## config.mk

```make
export PLATFORM = asap7
export DESIGN_NAME = seq_multiplier
export DESIGN_NICKNAME = d
export VERILOG_FILES = /design/src/rtl/mult_pkg.sv /design/src/rtl/seq_multiplier.sv
export SDC_FILE = /design/constraint.sdc
export NUM_CORES = 1
export LEC_CHECK = 0
export BUFFER_PORTS_ARGS = -buffer_cell BUFx4_ASAP7_75t_R
export CAP_MARGIN = 40
export CELL_PAD_IN_SITES_DETAIL_PLACEMENT = 0
export CELL_PAD_IN_SITES_GLOBAL_PLACEMENT = 1
export CORE_UTILIZATION = 48
export CORNER = WC
export DETAILED_ROUTE_END_ITERATION = 7
export PLACE_DENSITY = 0.82
export SETUP_SLACK_MARGIN = 40.0
export SYNTH_ARGS = -nofsm -noshare
export SYNTH_HDL_FRONTEND = slang
export SYNTH_SLANG_ARGS = --single-unit
```

## constraint.sdc

```tcl
# times in ps, capacitances in fF
create_clock -name clk_i -period 980 [get_ports clk_i]
set_clock_uncertainty 10 [all_clocks]
set_input_delay 49 -clock clk_i [delete_from_list [all_inputs] [get_ports clk_i]]
set_output_delay 49 -clock clk_i [all_outputs]
set_load 2 [all_outputs]
```

## src/rtl/mult_pkg.sv

```systemverilog
// rtl/mult_pkg.sv - shared types and limits for the sequential multiplier
//
// Purpose: the multiplier state encoding and its legal operand width range.
// Ports:   none (package).
package mult_pkg;

  typedef enum logic [1:0] {IDLE, CALC, FIX, DONE} mult_state_e;

  localparam int MULT_MIN_WIDTH = 2;
  localparam int MULT_MAX_WIDTH = 32;

endpackage : mult_pkg

```

## src/rtl/seq_multiplier.sv

```systemverilog
// rtl/seq_multiplier.sv - shift-and-add multiplier, signed/unsigned, one bit per cycle
//
// Purpose: multiplies two WIDTH-bit operands over WIDTH+1 cycles. Signed mode
//          multiplies magnitudes and negates the product in a final fix-up step.
// Ports:
//   clk_i     in   1        clock, rising edge
//   rst_ni    in   1        asynchronous active-low reset
//   start_i   in   1        request, sampled in IDLE or DONE only
//   signed_i  in   1        operands are two's complement (sampled with start_i)
//   a_i       in   WIDTH    multiplicand (sampled with start_i)
//   b_i       in   WIDTH    multiplier (sampled with start_i)
//   busy_o    out  1        operation in progress (CALC or FIX)
//   valid_o   out  1        result_o holds the product (DONE)
//   result_o  out  2*WIDTH  product, zero whenever valid_o is low
module seq_multiplier
  import mult_pkg::*;
#(
  parameter int WIDTH = 8
) (
  input  logic               clk_i,
  input  logic               rst_ni,
  input  logic               start_i,
  input  logic               signed_i,
  input  logic [WIDTH-1:0]   a_i,
  input  logic [WIDTH-1:0]   b_i,
  output logic               busy_o,
  output logic               valid_o,
  output logic [2*WIDTH-1:0] result_o
);

  localparam int CW = $clog2(WIDTH);
  localparam int PW = 2 * WIDTH;

  if (WIDTH < MULT_MIN_WIDTH || WIDTH > MULT_MAX_WIDTH) begin : g_width_check
    $error("seq_multiplier: WIDTH out of range 2..32");
  end

  // The most negative value maps to 2^(WIDTH-1), which still fits unsigned.
  function automatic logic [WIDTH-1:0] magnitude(input logic [WIDTH-1:0] x,
                                                 input logic             is_signed);
    return (is_signed && x[WIDTH-1]) ? (~x + WIDTH'(1)) : x;
  endfunction

  mult_state_e      state_q, state_d;
  logic [PW-1:0]    acc_q, acc_d;
  logic [WIDTH-1:0] mag_a_q, mag_a_d;
  logic [WIDTH-1:0] mag_b_q, mag_b_d;
  logic             neg_q, neg_d;
  logic [CW-1:0]    cnt_q, cnt_d;

  always_ff @(posedge clk_i or negedge rst_ni) begin
    if (!rst_ni) begin
      state_q <= IDLE;
      acc_q   <= '0;
      mag_a_q <= '0;
      mag_b_q <= '0;
      neg_q   <= 1'b0;
      cnt_q   <= '0;
    end else begin
      state_q <= state_d;
      acc_q   <= acc_d;
      mag_a_q <= mag_a_d;
      mag_b_q <= mag_b_d;
      neg_q   <= neg_d;
      cnt_q   <= cnt_d;
    end
  end

  always_comb begin
    state_d = state_q;
    acc_d   = acc_q;
    mag_a_d = mag_a_q;
    mag_b_d = mag_b_q;
    neg_d   = neg_q;
    cnt_d   = cnt_q;
    case (state_q)
      // DONE accepts a new request exactly like IDLE, with no bubble cycle.
      IDLE, DONE: begin
        if (start_i) begin
          mag_a_d = magnitude(a_i, signed_i);
          mag_b_d = magnitude(b_i, signed_i);
          neg_d   = signed_i & (a_i[WIDTH-1] ^ b_i[WIDTH-1]);
          acc_d   = '0;
          cnt_d   = '0;
          state_d = CALC;
        end
      end
      CALC: begin
        if (mag_b_q[cnt_q]) begin
          acc_d = acc_q + (PW'(mag_a_q) << cnt_q);
        end
        cnt_d = cnt_q + CW'(1);
        // Explicit terminal compare: for power-of-two WIDTH the counter wraps.
        if (cnt_q == CW'(WIDTH - 1)) begin
          state_d = FIX;
        end
      end
      FIX: begin
        if (neg_q) begin
          acc_d = ~acc_q + PW'(1);
        end
        state_d = DONE;
      end
      default: state_d = IDLE;
    endcase
  end

  assign busy_o   = (state_q == CALC) || (state_q == FIX);
  assign valid_o  = (state_q == DONE);
  assign result_o = valid_o ? acc_q : '0;

endmodule : seq_multiplier
```

## asap7_excerpts/config.mk

```make
# From asap7/config.mk (excerpt)
# The design's config.mk overrides what is set with ?=.
export DONT_USE_CELLS          = *x1p*_ASAP7* *xp*_ASAP7*
export DONT_USE_CELLS          += SDF* ICG*
export PLACE_DENSITY ?= 0.60
export MIN_ROUTING_LAYER       ?= M2
export MIN_CLK_ROUTING_LAYER   ?= M4
export MAX_ROUTING_LAYER       ?= M7
```

## asap7_excerpts/tech.lef

```lef
# From asap7/lef/asap7_tech_1x_201209.lef (excerpt)
LAYER M2
  TYPE ROUTING ;
  DIRECTION HORIZONTAL ;
  WIDTH 0.018 ;
  PITCH 0.045 0.036 ;
END M2
LAYER M3
  TYPE ROUTING ;
  DIRECTION VERTICAL ;
  PITCH 0.036 ;
  WIDTH 0.018 ;
END M3
LAYER M4
  TYPE ROUTING ;
  DIRECTION HORIZONTAL ;
  PITCH 0.048 ;
  WIDTH 0.024 ;
END M4
LAYER M5
  TYPE ROUTING ;
  DIRECTION VERTICAL ;
  PITCH 0.048 ;
  WIDTH 0.024 ;
END M5
LAYER M6
  TYPE ROUTING ;
  DIRECTION HORIZONTAL ;
  PITCH 0.064 ;
  WIDTH 0.032 ;
END M6
LAYER M7
  TYPE ROUTING ;
  DIRECTION VERTICAL ;
  PITCH 0.064 ;
  WIDTH 0.032 ;
  TYPE ROUTING ;
  DIRECTION VERTICAL ;
END M7
# From asap7/lef/asap7sc7p5t_28_R_1x_220121a.lef (excerpt)
SITE asap7sc7p5t
  CLASS CORE ;
  SIZE 0.054 BY 0.270 ;
END asap7sc7p5t
```

## asap7_excerpts/setRC.tcl

```tcl
# From asap7/setRC.tcl (excerpt)
# Resistance in kohm and capacitance in fF, per um of wire. Final timing uses extracted values instead.
set_layer_rc -layer M2 -resistance 4.62311E-02 -capacitance 1.84542E-01
set_layer_rc -layer M3 -resistance 3.63251E-02 -capacitance 1.53955E-01
set_layer_rc -layer M4 -resistance 2.03083E-02 -capacitance 1.89434E-01
set_layer_rc -layer M5 -resistance 1.93005E-02 -capacitance 1.71593E-01
set_layer_rc -layer M6 -resistance 1.18619E-02 -capacitance 1.76146E-01
set_layer_rc -layer M7 -resistance 1.25311E-02 -capacitance 1.47030E-01
set_wire_rc -signal -resistance 3.23151E-02 -capacitance 1.73323E-01
set_wire_rc -clock -resistance 5.13971E-02 -capacitance 1.44549E-01
```

## asap7_excerpts/cells.lib

```liberty
/* Parts of the Liberty data used for synthesis and timing (excerpt, values as in the source). It
   holds, for a selection of cell families, the type with the most instances after synthesis of the
   first run. Some cells of the worst setup path after layout of the first run are included. Delay
   tables are given for some arcs of that path. All files have the units and conditions of the
   first. Everything else is left out. */
/* asap7/lib/NLDM/asap7sc7p5t_AO_RVT_SS_nldm_211120.lib.gz */
library (asap7sc7p5t_AO_RVT_SS_nldm_211120) {
  delay_model : table_lookup;
  capacitive_load_unit (1,ff);
  leakage_power_unit : "1pW";
  time_unit : "1ps";
  voltage_unit : "1V";
  input_threshold_pct_fall : 50;
  input_threshold_pct_rise : 50;
  nom_temperature : 100;
  nom_voltage : 0.63;
  output_threshold_pct_fall : 50;
  output_threshold_pct_rise : 50;
  slew_lower_threshold_pct_fall : 10;
  slew_lower_threshold_pct_rise : 10;
  slew_upper_threshold_pct_fall : 90;
  slew_upper_threshold_pct_rise : 90;
  operating_conditions (PVT_0P63V_100C) {
    process : 1;
    temperature : 100;
    voltage : 0.63;
  }
  lu_table_template (delay_template_7x7_x1) {
    variable_1 : input_net_transition;
    variable_2 : total_output_net_capacitance;
  }
  cell (AO21x1_ASAP7_75t_R) {
    area : 0.08748;
    pin (Y) {
      direction : output;
      function : "(A1 * A2) + (B)";
      max_capacitance : 46.08;
      timing () {
        related_pin : "A1";
        timing_sense : positive_unate;
        timing_type : combinational;
        cell_fall (delay_template_7x7_x1) {
          index_1 ("5, 10, 20, 40, 80, 160, 320");
          index_2 ("0.72, 1.44, 2.88, 5.76, 11.52, 23.04, 46.08");
          values ( \
            "29.6565, 34.2718, 42.2126, 56.7013, 84.7795, 140.547, 251.876", \
            "31.0481, 35.7188, 43.6294, 58.1717, 86.1846, 141.979, 253.294", \
            "33.9511, 38.566, 46.5066, 61.0042, 89.1069, 144.897, 256.216", \
            "39.9389, 44.5827, 52.5318, 67.0777, 95.1715, 150.938, 262.283", \
            "48.8057, 53.6596, 61.813, 76.6121, 104.773, 160.547, 271.89", \
            "60.6474, 65.8104, 74.2481, 89.0821, 117.506, 173.534, 284.867", \
            "76.6073, 82.1976, 91.075, 106.172, 134.459, 190.638, 302.371" \
          );
        }
      }
    }
    pin (A1) {
      direction : input;
      capacitance : 0.514506;
    }
    pin (A2) {
      direction : input;
      capacitance : 0.528252;
    }
    pin (B) {
      direction : input;
      capacitance : 0.529141;
    }
  }
}
/* asap7/lib/NLDM/asap7sc7p5t_INVBUF_RVT_SS_nldm_220122.lib.gz */
library (asap7sc7p5t_INVBUF_RVT_SS_nldm_211120) {
  lu_table_template (delay_template_7x7_x1) {
    variable_1 : input_net_transition;
    variable_2 : total_output_net_capacitance;
  }
  cell (INVx1_ASAP7_75t_R) {
    area : 0.04374;
    leakage_power () {
      value : 707.158;
    }
    pin (Y) {
      direction : output;
      function : "!A";
      max_capacitance : 46.08;
      timing () {
        related_pin : "A";
        timing_sense : negative_unate;
        timing_type : combinational;
        cell_fall (delay_template_7x7_x1) {
          index_1 ("5, 10, 20, 40, 80, 160, 320");
          index_2 ("0.72, 1.44, 2.88, 5.76, 11.52, 23.04, 46.08");
          values ( \
            "8.10077, 11.6397, 18.61, 32.5206, 60.4052, 116.053, 227.272", \
            "10.0385, 13.475, 20.5114, 34.4091, 62.2385, 117.783, 229.035", \
            "13.3213, 17.2632, 24.2587, 38.2193, 66.037, 121.527, 232.688", \
            "17.9629, 23.5335, 31.9242, 45.8725, 73.6283, 129.002, 240.03", \
            "24.2246, 32.2549, 44.0278, 61.344, 89.3587, 144.255, 254.776", \
            "32.7812, 43.8698, 60.0924, 84.6722, 119.795, 176.055, 286.655", \
            "43.8774, 59.4999, 82.2933, 116.631, 166.354, 236.966, 349.355" \
          );
        }
      }
    }
    pin (A) {
      direction : input;
      capacitance : 0.578766;
    }
  }
}
/* asap7/lib/NLDM/asap7sc7p5t_OA_RVT_SS_nldm_211120.lib.gz */
library (asap7sc7p5t_OA_RVT_SS_nldm_211120) {
  lu_table_template (delay_template_7x7_x1) {
    variable_1 : input_net_transition;
    variable_2 : total_output_net_capacitance;
  }
  cell (OA31x2_ASAP7_75t_R) {
    area : 0.2187;
    pin (Y) {
      direction : output;
      function : "(A1 * B1) + (A2 * B1) + (A3 * B1)";
      max_capacitance : 92.16;
      timing () {
        related_pin : "A2";
        timing_sense : positive_unate;
        timing_type : combinational;
        cell_fall (delay_template_7x7_x1) {
          index_1 ("5, 10, 20, 40, 80, 160, 320");
          index_2 ("1.44, 2.88, 5.76, 11.52, 23.04, 46.08, 92.16");
          values ( \
            "36.4971, 41.8951, 50.7156, 65.9421, 94.4076, 150.358, 261.91", \
            "37.677, 43.094, 51.9225, 67.1494, 95.6223, 151.575, 263.133", \
            "39.9509, 45.3691, 54.1777, 69.4179, 97.8967, 153.858, 265.416", \
            "44.241, 49.5904, 58.3991, 73.6599, 102.137, 158.083, 269.643", \
            "51.0104, 56.6557, 65.7931, 81.2652, 109.795, 165.732, 277.279", \
            "59.7797, 65.7743, 75.1446, 91.155, 120.14, 176.115, 287.692", \
            "69.9285, 76.5017, 86.6321, 102.922, 132.04, 187.979, 299.931" \
          );
        }
      }
    }
    pin (A1) {
      direction : input;
      capacitance : 0.82115;
    }
    pin (A2) {
      direction : input;
      capacitance : 0.825409;
    }
    pin (A3) {
      direction : input;
      capacitance : 1.00409;
    }
    pin (B1) {
      direction : input;
      capacitance : 0.466158;
    }
  }
}
/* asap7/lib/NLDM/asap7sc7p5t_SEQ_RVT_SS_nldm_220123.lib */
library (asap7sc7p5t_SEQ_RVT_SS_nldm_220123) {
  cell (DFFASRHQNx1_ASAP7_75t_R) {
    area : 0.37908;
    leakage_power () {
      value : 4004.39;
    }
    pin (QN) {
      direction : output;
      function : "IQN";
      max_capacitance : 46.08;
    }
    pin (CLK) {
      direction : input;
      capacitance : 0.433982;
    }
    pin (D) {
      direction : input;
      capacitance : 0.527811;
    }
    pin (RESETN) {
      direction : input;
      capacitance : 0.704025;
    }
    pin (SETN) {
      direction : input;
      capacitance : 1.02641;
    }
    ff (IQN,IQNN) {
      clear : "!SETN";
      clocked_on : "CLK";
      next_state : "!D";
      preset : "!RESETN";
    }
  }
}
/* asap7/lib/NLDM/asap7sc7p5t_SIMPLE_RVT_SS_nldm_211120.lib.gz */
library (asap7sc7p5t_SIMPLE_RVT_SS_nldm_211120) {
  cell (AND2x2_ASAP7_75t_R) {
    area : 0.08748;
    leakage_power () {
      value : 2258.46;
    }
    pin (Y) {
      direction : output;
      function : "(A * B)";
      max_capacitance : 92.16;
    }
    pin (A) {
      direction : input;
      capacitance : 0.447496;
    }
    pin (B) {
      direction : input;
      capacitance : 0.490388;
    }
  }
}
```

======== After elaboration in Yosys (flattened, before gate mapping) ========
Cells that the tools add are included.
cells by class
  eq/ne operators ......................... 8
  reductions and logical operators ........ 10
  $lt $le $gt $ge ......................... 1
  shifts and indexed selects .............. 1
  muxes and demuxes ....................... 14
  bitwise logic cells ..................... 5
  add/subtract/negate cells ............... 5
operators by type and width
  kind                     count
  $mux W16                 4
  $pmux W16 S3             1
  $add A16 B1 Y16 const B  1
  $add A16 B16 Y16         1
  $add A8 B1 Y8 const B    2
  $mux W8                  2
  $not A16 Y16             1
  $not A8 Y8               2
  $shl A8 B3 Y16           1
  $ne A2 B2 Y1 const B     4
  $pmux W2 S3              1
  $pmux W3 S2              1
  $reduce_and A2 Y1        3
  $eq A2 B2 Y1 const B     2
  $lt A3 B4 Y1 const B     1
  $mux W2                  2
  $add A3 B1 Y3 const B    1
  $bmux W1 S3              1
  $eq A3 B3 Y1 const B     1
  $mux W3                  1
  $reduce_and A3 Y1        1
  $eq A2 B1 Y1 const B     1
  $logic_and A1 B1 Y1      2
  $logic_not A2 Y1         1
  6 further kinds          6
word-level totals
  input bits .............................. 20
  word-level logic and storage cells ...... 50
  register bits ........................... 38

======== Depth between registers and ports, before layout ========
Gate-level depths: netlist of the first run.
  depth after elaboration ................. 4
  gate-level depth with buffers ........... 14

======== Worst setup path before layout of the first run ========
Ideal clock, no wire load.
  path type ............................... reg2reg
  start point ............................. register cnt_q[2]
  end point ............................... register acc_q[12]
  slack ................................... 267.5 ps
  stages on the path, launching flop included .. 14
  data required time ...................... 935.4 ps
  data arrival time ....................... 668.0 ps
  setup time .............................. 34.6 ps
  path buffers ............................ 2
  cells stage by stage .................... DFFASRHQNx1 -> BUFx2 -> BUFx2 -> AND2x2 -> FAx1 -> INVx1 -> OA31x2 -> OA31x2 -> MAJx2 -> OA21x2 -> AO21x1 -> AO21x1 -> XOR2x2 -> AO21x1
between the ends
  longest elaborated chain between the ends .. 4
  elaborated cells between the ends (all ways) .. 8
RTL lines
  item                                               RTL line                                    text
  start, declared                                    seq_multiplier.sv:49                        logic [CW-1:0] cnt_q, cnt_d;
  start signal, assigned                             seq_multiplier.sv:65                        cnt_q <= cnt_d;
  $shl A8 B3 Y16 or $bmux W1 S3 (tied branches)      seq_multiplier.sv:90, seq_multiplier.sv:89
  $add A16 B16 Y16 or $mux W1 (tied branches)        seq_multiplier.sv:90, seq_multiplier.sv:89
  $mux W16 or $ne A2 B2 Y1 (tied branches)           n/a
  $pmux W16 S3 or $reduce_and A3 Y1 (tied branches)  n/a
  end signal, assigned                               seq_multiplier.sv:54                        acc_q <= '0;
  end signal, assigned                               seq_multiplier.sv:61                        acc_q <= acc_d;
  end, declared                                      seq_multiplier.sv:45                        logic [PW-1:0] acc_q, acc_d;
Several ways; a longest one is shown, not always the timed one. The select of a mux whose other input is x is not followed.
A chain may end at the register's enable or synchronous reset.

======== Worst setup path in the final report of the first run ========
  start point ............................. register cnt_q[1]
  end point ............................... register acc_q[12]
Same word-level chain as after synthesis.

======== The excerpt's cells in the synthesized netlist of the first run ========
instances and area
  cell              count  total area (µm²)
  AND2x2            45     3.937
  INVx1             41     1.793
  DFFASRHQNx1       38     14.405
  AO21x1            38     3.324
  OA31x2            3      0.656
  other types (34)  293    32.863
  all cells         458    56.979

======== Slew, load and delay along the final worst setup path of the first run ========
Loads are pin plus wire capacitance. Wire resistance can move a delay away from a plain table lookup.
launch
  path type ............................... reg2reg
  clock arrival at the launching flip-flop .. 81.3 ps
arc by arc
  cell         timing arc  edge in and out  wire delay to the input (ps)  slew at the input (ps)  load capacitance (fF)  cell delay (ps)  output arrival (ps)
  DFFASRHQNx1  CLK->QN     rise->fall       0.0                           35.4                    7.66                   145.5            226.9
  BUFx5        A->Y        fall->fall       1.3                           108.8                   18.30                  83.2             311.4
  AND2x2       B->Y        fall->fall       4.6                           55.8                    1.79                   46.4             362.4
  AND4x1       D->Y        fall->fall       0.1                           19.4                    2.00                   35.5             398.1
  FAx1         CI->CON     fall->rise       0.1                           29.0                    1.61                   46.3             444.5
  INVx1        A->Y        rise->fall       0.2                           80.1                    1.50                   32.7             477.4
  OA31x2       A1->Y       fall->fall       0.1                           34.7                    0.87                   40.9             518.4
  OA31x2       A2->Y       fall->fall       0.0                           17.7                    2.07                   41.8             560.2
  MAJx2        B->Y        fall->fall       0.1                           23.9                    0.58                   45.4             605.8
  OA21x2       A2->Y       fall->fall       0.0                           15.6                    2.36                   42.3             648.1
  AO21x1       A1->Y       fall->fall       0.3                           22.7                    3.42                   49.8             698.2
  AO21x1       A2->Y       fall->fall       0.5                           42.7                    0.94                   40.4             739.0
  XOR2x2       B->Y        fall->rise       0.1                           17.7                    0.61                   49.0             788.1
  AO21x1       A2->Y       rise->rise       0.0                           14.2                    0.59                   26.4             814.6
end of the path
  data arrival time ....................... 814.6 ps
  data required time ...................... 1025.4 ps
  slack ................................... 210.7 ps

==> results.py, run 1 <==
metrics = {
    "outcome": {
        "status": "complete, no violations",
    },
    "detailed_routing": {
        "avgRoutedWirePerCell_um": 1.87,
        "first_pass_iters": 4,
        "drt_iter0_markers": 72,
        "via_per_inst": 7.17,
        "route.detailed.drc": 0,
        "final_antenna_net_count": 0,
        "via_count": 4326,
        "wirelength_um": 1130,
    },
    "worst_setup_path": {
        "end_kind": "register",
        "worst-r2r-setup-slack_ps": 211,
        "required_ps": 1025,
        "critPathKind": "register to register",
        "r2r_start": "cnt_q[1]$_DFFE_PN0P_",
        "reg2reg_to": "acc_q[12]$_DFFE_PN0P_",
        "crit_fanout": 26,
        "arrival_ps": 815,
        "cp-start-kind": "register",
        "reg2reg_depth": 13,
    },
    "die": {
        "coreArea_um2": 117,
        "io_pins": 38,
        "die_h_um": 12.9,
        "die_w_um": 12.9,
        "rows": 40,
        "die_area_um2": 166,
        "initial_core_util_pct": 48.6,
    },
    "sta": {
        "max_freq_ghz": 1.30,
        "maxSlewViolCount": 0,
        "fin_crit_sh_pct": 78.5,
        "setup_violations": 0,
        "final.setup.tns_ps": 0,
        "rsz0062_at_grt": "false",
        "setup_ws_ps": 211,
        "tightest_slew_ps": 226,
        "finalCriticalPeriod_ps": 769,
        "slew_headroom_pct": 29.4,
        "whs_ps": 3.10,
        "hold_viol_final": 0,
    },
    "clock_network": {
        "cts_resized": 0,
        "cts_made_buffers": 5,
        "cts_max_level": 2,
        "clock_path_buffers": 2,
        "cts_tree": "done",
        "root_buffer": "BUFx4",
        "cts_sinks": 38,
        "clk_latency_ps": 82,
        "clkTransAtPathRegs_ps": 35,
    },
    "min_path": {
        "holdPathStages": 3,
        "min_from": "a_i[3]",
        "hold_end": "mag_a_q[3]$_DFFE_PN0P_",
        "min_path_type": "input pin to register",
    },
    "logic_synthesis": {
        "yosys_register_bits": 38,
        "synthesis.area_um2": 57.0,
        "syn_inst": 458,
        "ys_seq_area_share_pct": 25.3,
        "ys_types": 39,
        "avgSynthCellArea_um2": 0.124,
        "yosysWarnings": 1,
    },
    "power_and_ir_drop": {
        "vdd_ir_drop_max_mv": 2.74,
        "p_leak_nw": 677,
        "powerDensity_nw_per_um2": 6790,
        "power_mw": 0.434,
    },
    "placement": {
        "dp_slack_ps": 218,
        "hpwl_um": 866,
        "place_congestion": 0.546,
        "io_buffers": 37,
    },
    "cells_and_area": {
        "layout_commonest_cell": "AND2x2",
        "diodes": 0,
        "fin_nets": 544,
        "final.fill_count": 702,
        "drive_gt1_share_pct": 39.2,
        "final_core_util_pct": 54.5,
        "area_delta_synth_final_pct": 12.2,
        "final_cell_mix": "AND2x2, BUFx4, INVx1",
    },
    "global_routing": {
        "grt_pass1_wl_um": 1860,
        "grt-ovfl-total": 0,
        "first_global_vias": 4012,
        "grt_usage_pct": 8.46,
        "grt_start_max_net_pins": 35,
    },
    "job": {
        "drv_cap": 0,
    },
}
==> kinds of logic after synthesis <==
family,Yosys count,share of synthesized area (%)
AO/OA/AOI/OAI,143,29.0
XOR/XNOR,37,10.4
adder cells (fa/ha/maj),7,1.74
buffers and inverters,66,6.96
flip-flops,38,25.3
other,1,0.0768
AND/OR/NAND/NOR,166,26.5
==> how the worst max path moves through the flow <==
| stage | start | endpoint | cells after the start |
|---|---|---|---|
| finish | cnt_q[1]$_DFFE_PN0P_ | acc_q[12]$_DFFE_PN0P_ | 13 |
| global route | cnt_q[1]$_DFFE_PN0P_ | acc_q[12]$_DFFE_PN0P_ | 13 |
| detailed placement | cnt_q[1]$_DFFE_PN0P_ | acc_q[12]$_DFFE_PN0P_ | 13 |
| global placement | cnt_q[1]$_DFFE_PN0P_ | acc_q[12]$_DFFE_PN0P_ | 13 |
| floorplan | cnt_q[2]$_DFFE_PN0P_ | acc_q[12]$_DFFE_PN0P_ | 13 |
| CTS | cnt_q[1]$_DFFE_PN0P_ | acc_q[12]$_DFFE_PN0P_ | 13 |
==> layer usage <==
metal | vias to the layer above | wire (um) | track usage, %
M4 | 25 | 77 | 1.90
M7 | - | 0 | 0
M3 | 199 | 596 | 18.6
M2 | 2387 | 432 | 18.8
M5 | 2 | 20 | 1.54
M6 | 0 | 0 | 0
M1 | 1713 | - | -
==> critical path, stage by stage, from the launching register on <==
cell         delay (ps)
DFFASRHQNx1         146
BUFx5                83
AND2x2               46
AND4x1               36
FAx1                 46
INVx1                33
OA31x2               41
OA31x2               42
MAJx2                45
OA21x2               42
AO21x1               50
AO21x1               40
XOR2x2               49
AO21x1               26
==> flip-flops by register name, summed over array words and instances, names as in the netlist <==
register,count
acc_q,16
mag_a_q,8
mag_b_q,8
cnt_q,3
state_q,2
neg_q,1
==> final cells by class <==
class	count	area, um2	area share, %
Sequential cell	38	14.4	22.5
Tap cell	80	2.33	3.65
Timing Repair Buffer	46	4.48	7.00
Tie cell	38	1.66	2.60
Clock inverter	2	0.175	0.274
Multi-Input combinational cell	353	38.6	60.3
Inverter	41	1.79	2.81
Clock buffer	5	0.510	0.798
==> power breakdown <==
part | switching, mW | internal (mW) | total, mW
Combinational | 0.155 | 0.177 | 0.333
Sequential | 0.0197 | 0.0608 | 0.0806
Clock | 0.0125 | 0.00806 | 0.0206
==> synth_stat cells (all sizes together) <==
master     number  area share [%]
AND2           46             7.2
AND3           34             5.2
AND4           11             2.0
AND5            1            0.20
AO21           38             5.8
AO211           2            0.82
AO22            7             1.6
AO221           8             2.0
AO31            1            0.41
AO32           13             2.7
AOI21           4            0.82
AOI211          2            0.61
AOI22           3            0.77
AOI221          1            0.36
BUF            25             3.8
DFFASRHQN      38              25
FA              1            0.36
INV            41             3.1
MAJ             6             1.4
NAND2          37             5.7
NAND3           3            0.84
NOR2            7             1.1
NOR3            1            0.28
OA21           31             5.6
OA211          17             3.5
OA22            2            0.51
OA31            3             1.2
OAI21           8             1.6
OAI22           3            0.77
OR2             7             1.1
OR3            17             2.6
OR4             2            0.36
TIEHI           1           0.077
XNOR2          21             5.9
XOR2           16             4.5
==> repair_timing <==
action / CTS / global route
endpoints found under the setup margin: 0 / 0
setup buffers: 0 / 0
endpoints found under the hold margin: 39 / 1
hold buffers: 5 / 1
==> stage by stage <==
step,cell area (um2),instances
after global routing,63.9,603
after detailed placement,62.8,590
final,63.9,603
after CTS,63.8,602
after floorplan,58.6,495
after global placement,62.8,590
Note: power is estimated with default switching activity, not from simulation.
==> run 2: changes to the inputs <==
--- a/config.mk
+++ b/config.mk
@@ -5,6 +5,7 @@
 export SDC_FILE = /design/constraint.sdc
 export NUM_CORES = 1
 export LEC_CHECK = 0
+export ABC_AREA = 1
 export BUFFER_PORTS_ARGS = -buffer_cell BUFx4_ASAP7_75t_R
 export CAP_MARGIN = 40
 export CELL_PAD_IN_SITES_DETAIL_PLACEMENT = 0
@@ -12,7 +13,7 @@
 export CORE_UTILIZATION = 48
 export CORNER = WC
 export DETAILED_ROUTE_END_ITERATION = 7
-export PLACE_DENSITY = 0.82
+export PLACE_DENSITY = 0.83
 export SETUP_SLACK_MARGIN = 40.0
 export SYNTH_ARGS = -nofsm -noshare
 export SYNTH_HDL_FRONTEND = slang
==> constraint.sdc (replaced) <==
# times in ps, capacitances in fF
create_clock -name clk_i -period 730 [get_ports clk_i]
set_clock_uncertainty 10 [all_clocks]
set_input_delay 36.5 -clock clk_i [delete_from_list [all_inputs] [get_ports clk_i]]
set_output_delay 36.5 -clock clk_i [all_outputs]
set_load 2 [all_outputs]
==> results.py, run 2 <==
metrics = {
    "die": {
        "coreArea_um2": 149,
        "initial_core_util_pct": 49.0,
        "rows": 45,
        "die_area_um2": 205,
        "die_w_um": 14.3,
        "io_pins": 38,
        "die_h_um": 14.3,
    },
    "cells_and_area": {
        "area_delta_synth_final_pct": 11.9,
        "final_cell_mix": "INVx1, AOI21x1, NAND2x1",
        "top_regs": "acc_q x16, mag_a_q x8, mag_b_q x8",
        "fin_nets": 753,
        "diodes": 0,
        "largest_reg_flops": 16,
        "layout_commonest_cell": "INVx1",
        "instances_no_fill": 823,
        "top_register": "acc_q",
        "drive_gt1_share_pct": 25.8,
    },
    "placement": {
        "dp_slack_ps": 54.2,
        "hpwl_um": 1250,
        "place_congestion": 0.599,
        "io_buffers": 37,
        "place_inst": 796,
    },
    "logic_synthesis": {
        "synth_top_area_share_pct": 19.7,
        "synth_common_cells": "INVx1, AOI21x1, NAND2x1",
        "syn_inst": 645,
        "avgSynthCellArea_um2": 0.113,
        "ys_types": 34,
        "yosys_register_bits": 38,
        "synthMostInstantiatedCell": "INVx1",
        "ys_seq_area_share_pct": 19.7,
        "synthesis.area_um2": 73.0,
        "ys.flop_type": "DFFASRHQNx1",
        "netlist_top_cells_area": "DFFASRHQNx1, AOI21x1, OAI21x1",
        "async_reset_ff_share_pct": 100,
        "synth_top_area_cell": "DFFASRHQNx1",
        "yosysWarnings": 1,
    },
    "power_and_ir_drop": {
        "powerDensity_nw_per_um2": 9110,
        "p_leak_nw": 837,
        "vdd_ir_drop_max_mv": 2.29,
    },
    "worst_setup_path": {
        "crit_fanout": 15,
        "cp_cell_sequence": "BUFx6f, INVx4, BUFx5, NAND2x1, AOI21x1, NOR3x1, BUFx2, XOR2x2, NAND2x1, OAI21x1, NAND2x1, NAND3x1, NAND3x1, AOI21x1",
        "crit_path_frequent_cell": "NAND2x1",
        "end_kind": "register",
        "max_stage_delay_ps": 107,
        "arrival_ps": 700,
        "required_ps": 780,
        "critPathKind": "register to register",
        "slowest_stage": "DFFASRHQNx1",
        "cp-start-kind": "register",
    },
    "global_routing": {
        "grt_usage_pct": 9.26,
        "grt-ovfl-total": 0,
        "first_global_vias": 5074,
        "grt_pass1_wl_um": 2470,
        "grt_start_max_net_pins": 39,
    },
    "detailed_routing": {
        "via_count": 5474,
        "via_per_inst": 6.65,
        "avgRoutedWirePerCell_um": 1.84,
        "routed-wl-m3_um": 763,
        "drt-m2-wl_um": 627,
        "wirelength_um": 1510,
        "first_pass_iters": 4,
        "wl_m4_um": 89,
        "final_antenna_net_count": 0,
        "route.detailed.drc": 0,
        "drt_iter0_markers": 97,
    },
    "sta": {
        "fin_crit_sh_pct": 89.0,
        "final.setup.tns_ps": 0,
        "hold_viol_final": 0,
        "slew_headroom_pct": 36.8,
        "tightest_slew_ps": 202,
        "max_freq_ghz": 1.54,
        "finalCriticalPeriod_ps": 650,
        "setup_ws_ps": 80.3,
        "whs_ps": 9.14,
        "setup_violations": 0,
        "rsz0062_at_grt": "false",
        "maxSlewViolCount": 0,
    },
    "clock_network": {
        "clkTransAtPathRegs_ps": 39,
        "cts_max_level": 2,
        "cts_sinks": 38,
        "clk_latency_ps": 86,
        "root_buffer": "BUFx4",
        "cts_tree": "done",
        "cts_made_buffers": 5,
        "clock_path_buffers": 2,
    },
    "outcome": {
        "status": "complete, no violations",
    },
    "min_path": {
        "min_path_type": "input pin to register",
    },
    "job": {
        "drv_cap": 0,
    },
}
-- run 2: cell count changes after synthesis, moves of 19 or more --
| cell | previous run | this run |
|---|---|---|
| OAI21x1 | 8 | 54 |
| NOR2x1 | 7 | 62 |
| INVx1 | 41 | 95 |
| NAND2x1 | 37 | 71 |
| AOI21x1 | 4 | 76 |
| XNOR2x2 | 21 | 2 |
-- run 2: final cells by class --
cell class / count / area [um2]
inverters: 103 / 4.68
clock inverters: 3 / 0.248
tie cells: 38 / 1.66
multi-input cells: 475 / 51.0
clock buffers: 5 / 0.510
well taps: 90 / 2.62
repair buffers: 71 / 6.56
fillers: 845 / 67.3
flip-flops and latches: 38 / 14.4
-- run 2: logic make-up (layout without fill, tap and decap cells) --
logic type | after synthesis | after routing | synth area share, %
simple gates | 241 | 241 | 32.8
compound gates | 208 | 208 | 31.3
buf+inv | 131 | 182 | 10.4
flops | 38 | 38 | 19.7
xor+xnor | 24 | 24 | 5.27
fa+ha+maj | 2 | 2 | 0.459
other cells | 1 | 38 | 0.0599
-- run 2: per-layer routing --
| layer | global-route usage [%] | vias to the layer above | part of all wire [%] |
|---|---|---|---|
| M3 | 19.1 | 210 | 50 |
| M1 | - | 2209 | - |
| M5 | 1.90 | 2 | 2.0 |
| M6 | 0 | 0 | 0 |
| M4 | 1.81 | 22 | 5.9 |
| M7 | 0 | - | 0 |
| M2 | 22.0 | 3031 | 41 |
-- run 2: worst max-delay path, delay by kind of cell (launching register included) --
kind	cells	cell delay [ps]
compound gates	3	103
simple gates	6	188
buf+inv	4	159
flops	1	107
xor+xnor	1	53
-- run 2: where the power goes --
part           switching (mW)  internal, mW  total [mW]
clock network          0.0195        0.0113      0.0308
logic                   0.360         0.236       0.596
registers              0.0342        0.0834       0.118
total                   0.413         0.330       0.744
-- run 2: final timing paths --
check                                           from                     end  slack (ps)  cells after the start
max in group asynchronous                     rst_ni    cnt_q[0]$_DFFE_PN0P_         654                      4
worst min register to register  acc_q[3]$_DFFE_PN0P_    acc_q[3]$_DFFE_PN0P_          88                      1
worst max-delay path            cnt_q[0]$_DFFE_PN0P_    acc_q[9]$_DFFE_PN0P_          80                     14
min in group asynchronous                     rst_ni   acc_q[13]$_DFFE_PN0P_          14                      4
worst max register to register  cnt_q[0]$_DFFE_PN0P_    acc_q[9]$_DFFE_PN0P_          80                     14
worst min-delay path                          b_i[1]  mag_b_q[1]$_DFFE_PN0P_           9                      3
-- run 2: stage by stage --
stage                     area [um2]  power, mW  util [%]
after floorplan                 74.6      0.638         -
after global placement          79.4      0.701      53.3
after detailed placement        79.4      0.707      53.3
after CTS                       81.2      0.740      54.5
after global routing            81.7      0.780      54.8
final                           81.7      0.744      54.8
-- run 2: repair_timing --
| action | 4_1_cts | 5_1_grt |
|---|---|---|
| setup endpoints to repair | 0 | 3 |
| setup buffers | 0 | 6 |
| endpoints found under the hold margin | 43 | 0 |
| hold buffers | 13 | 0 |
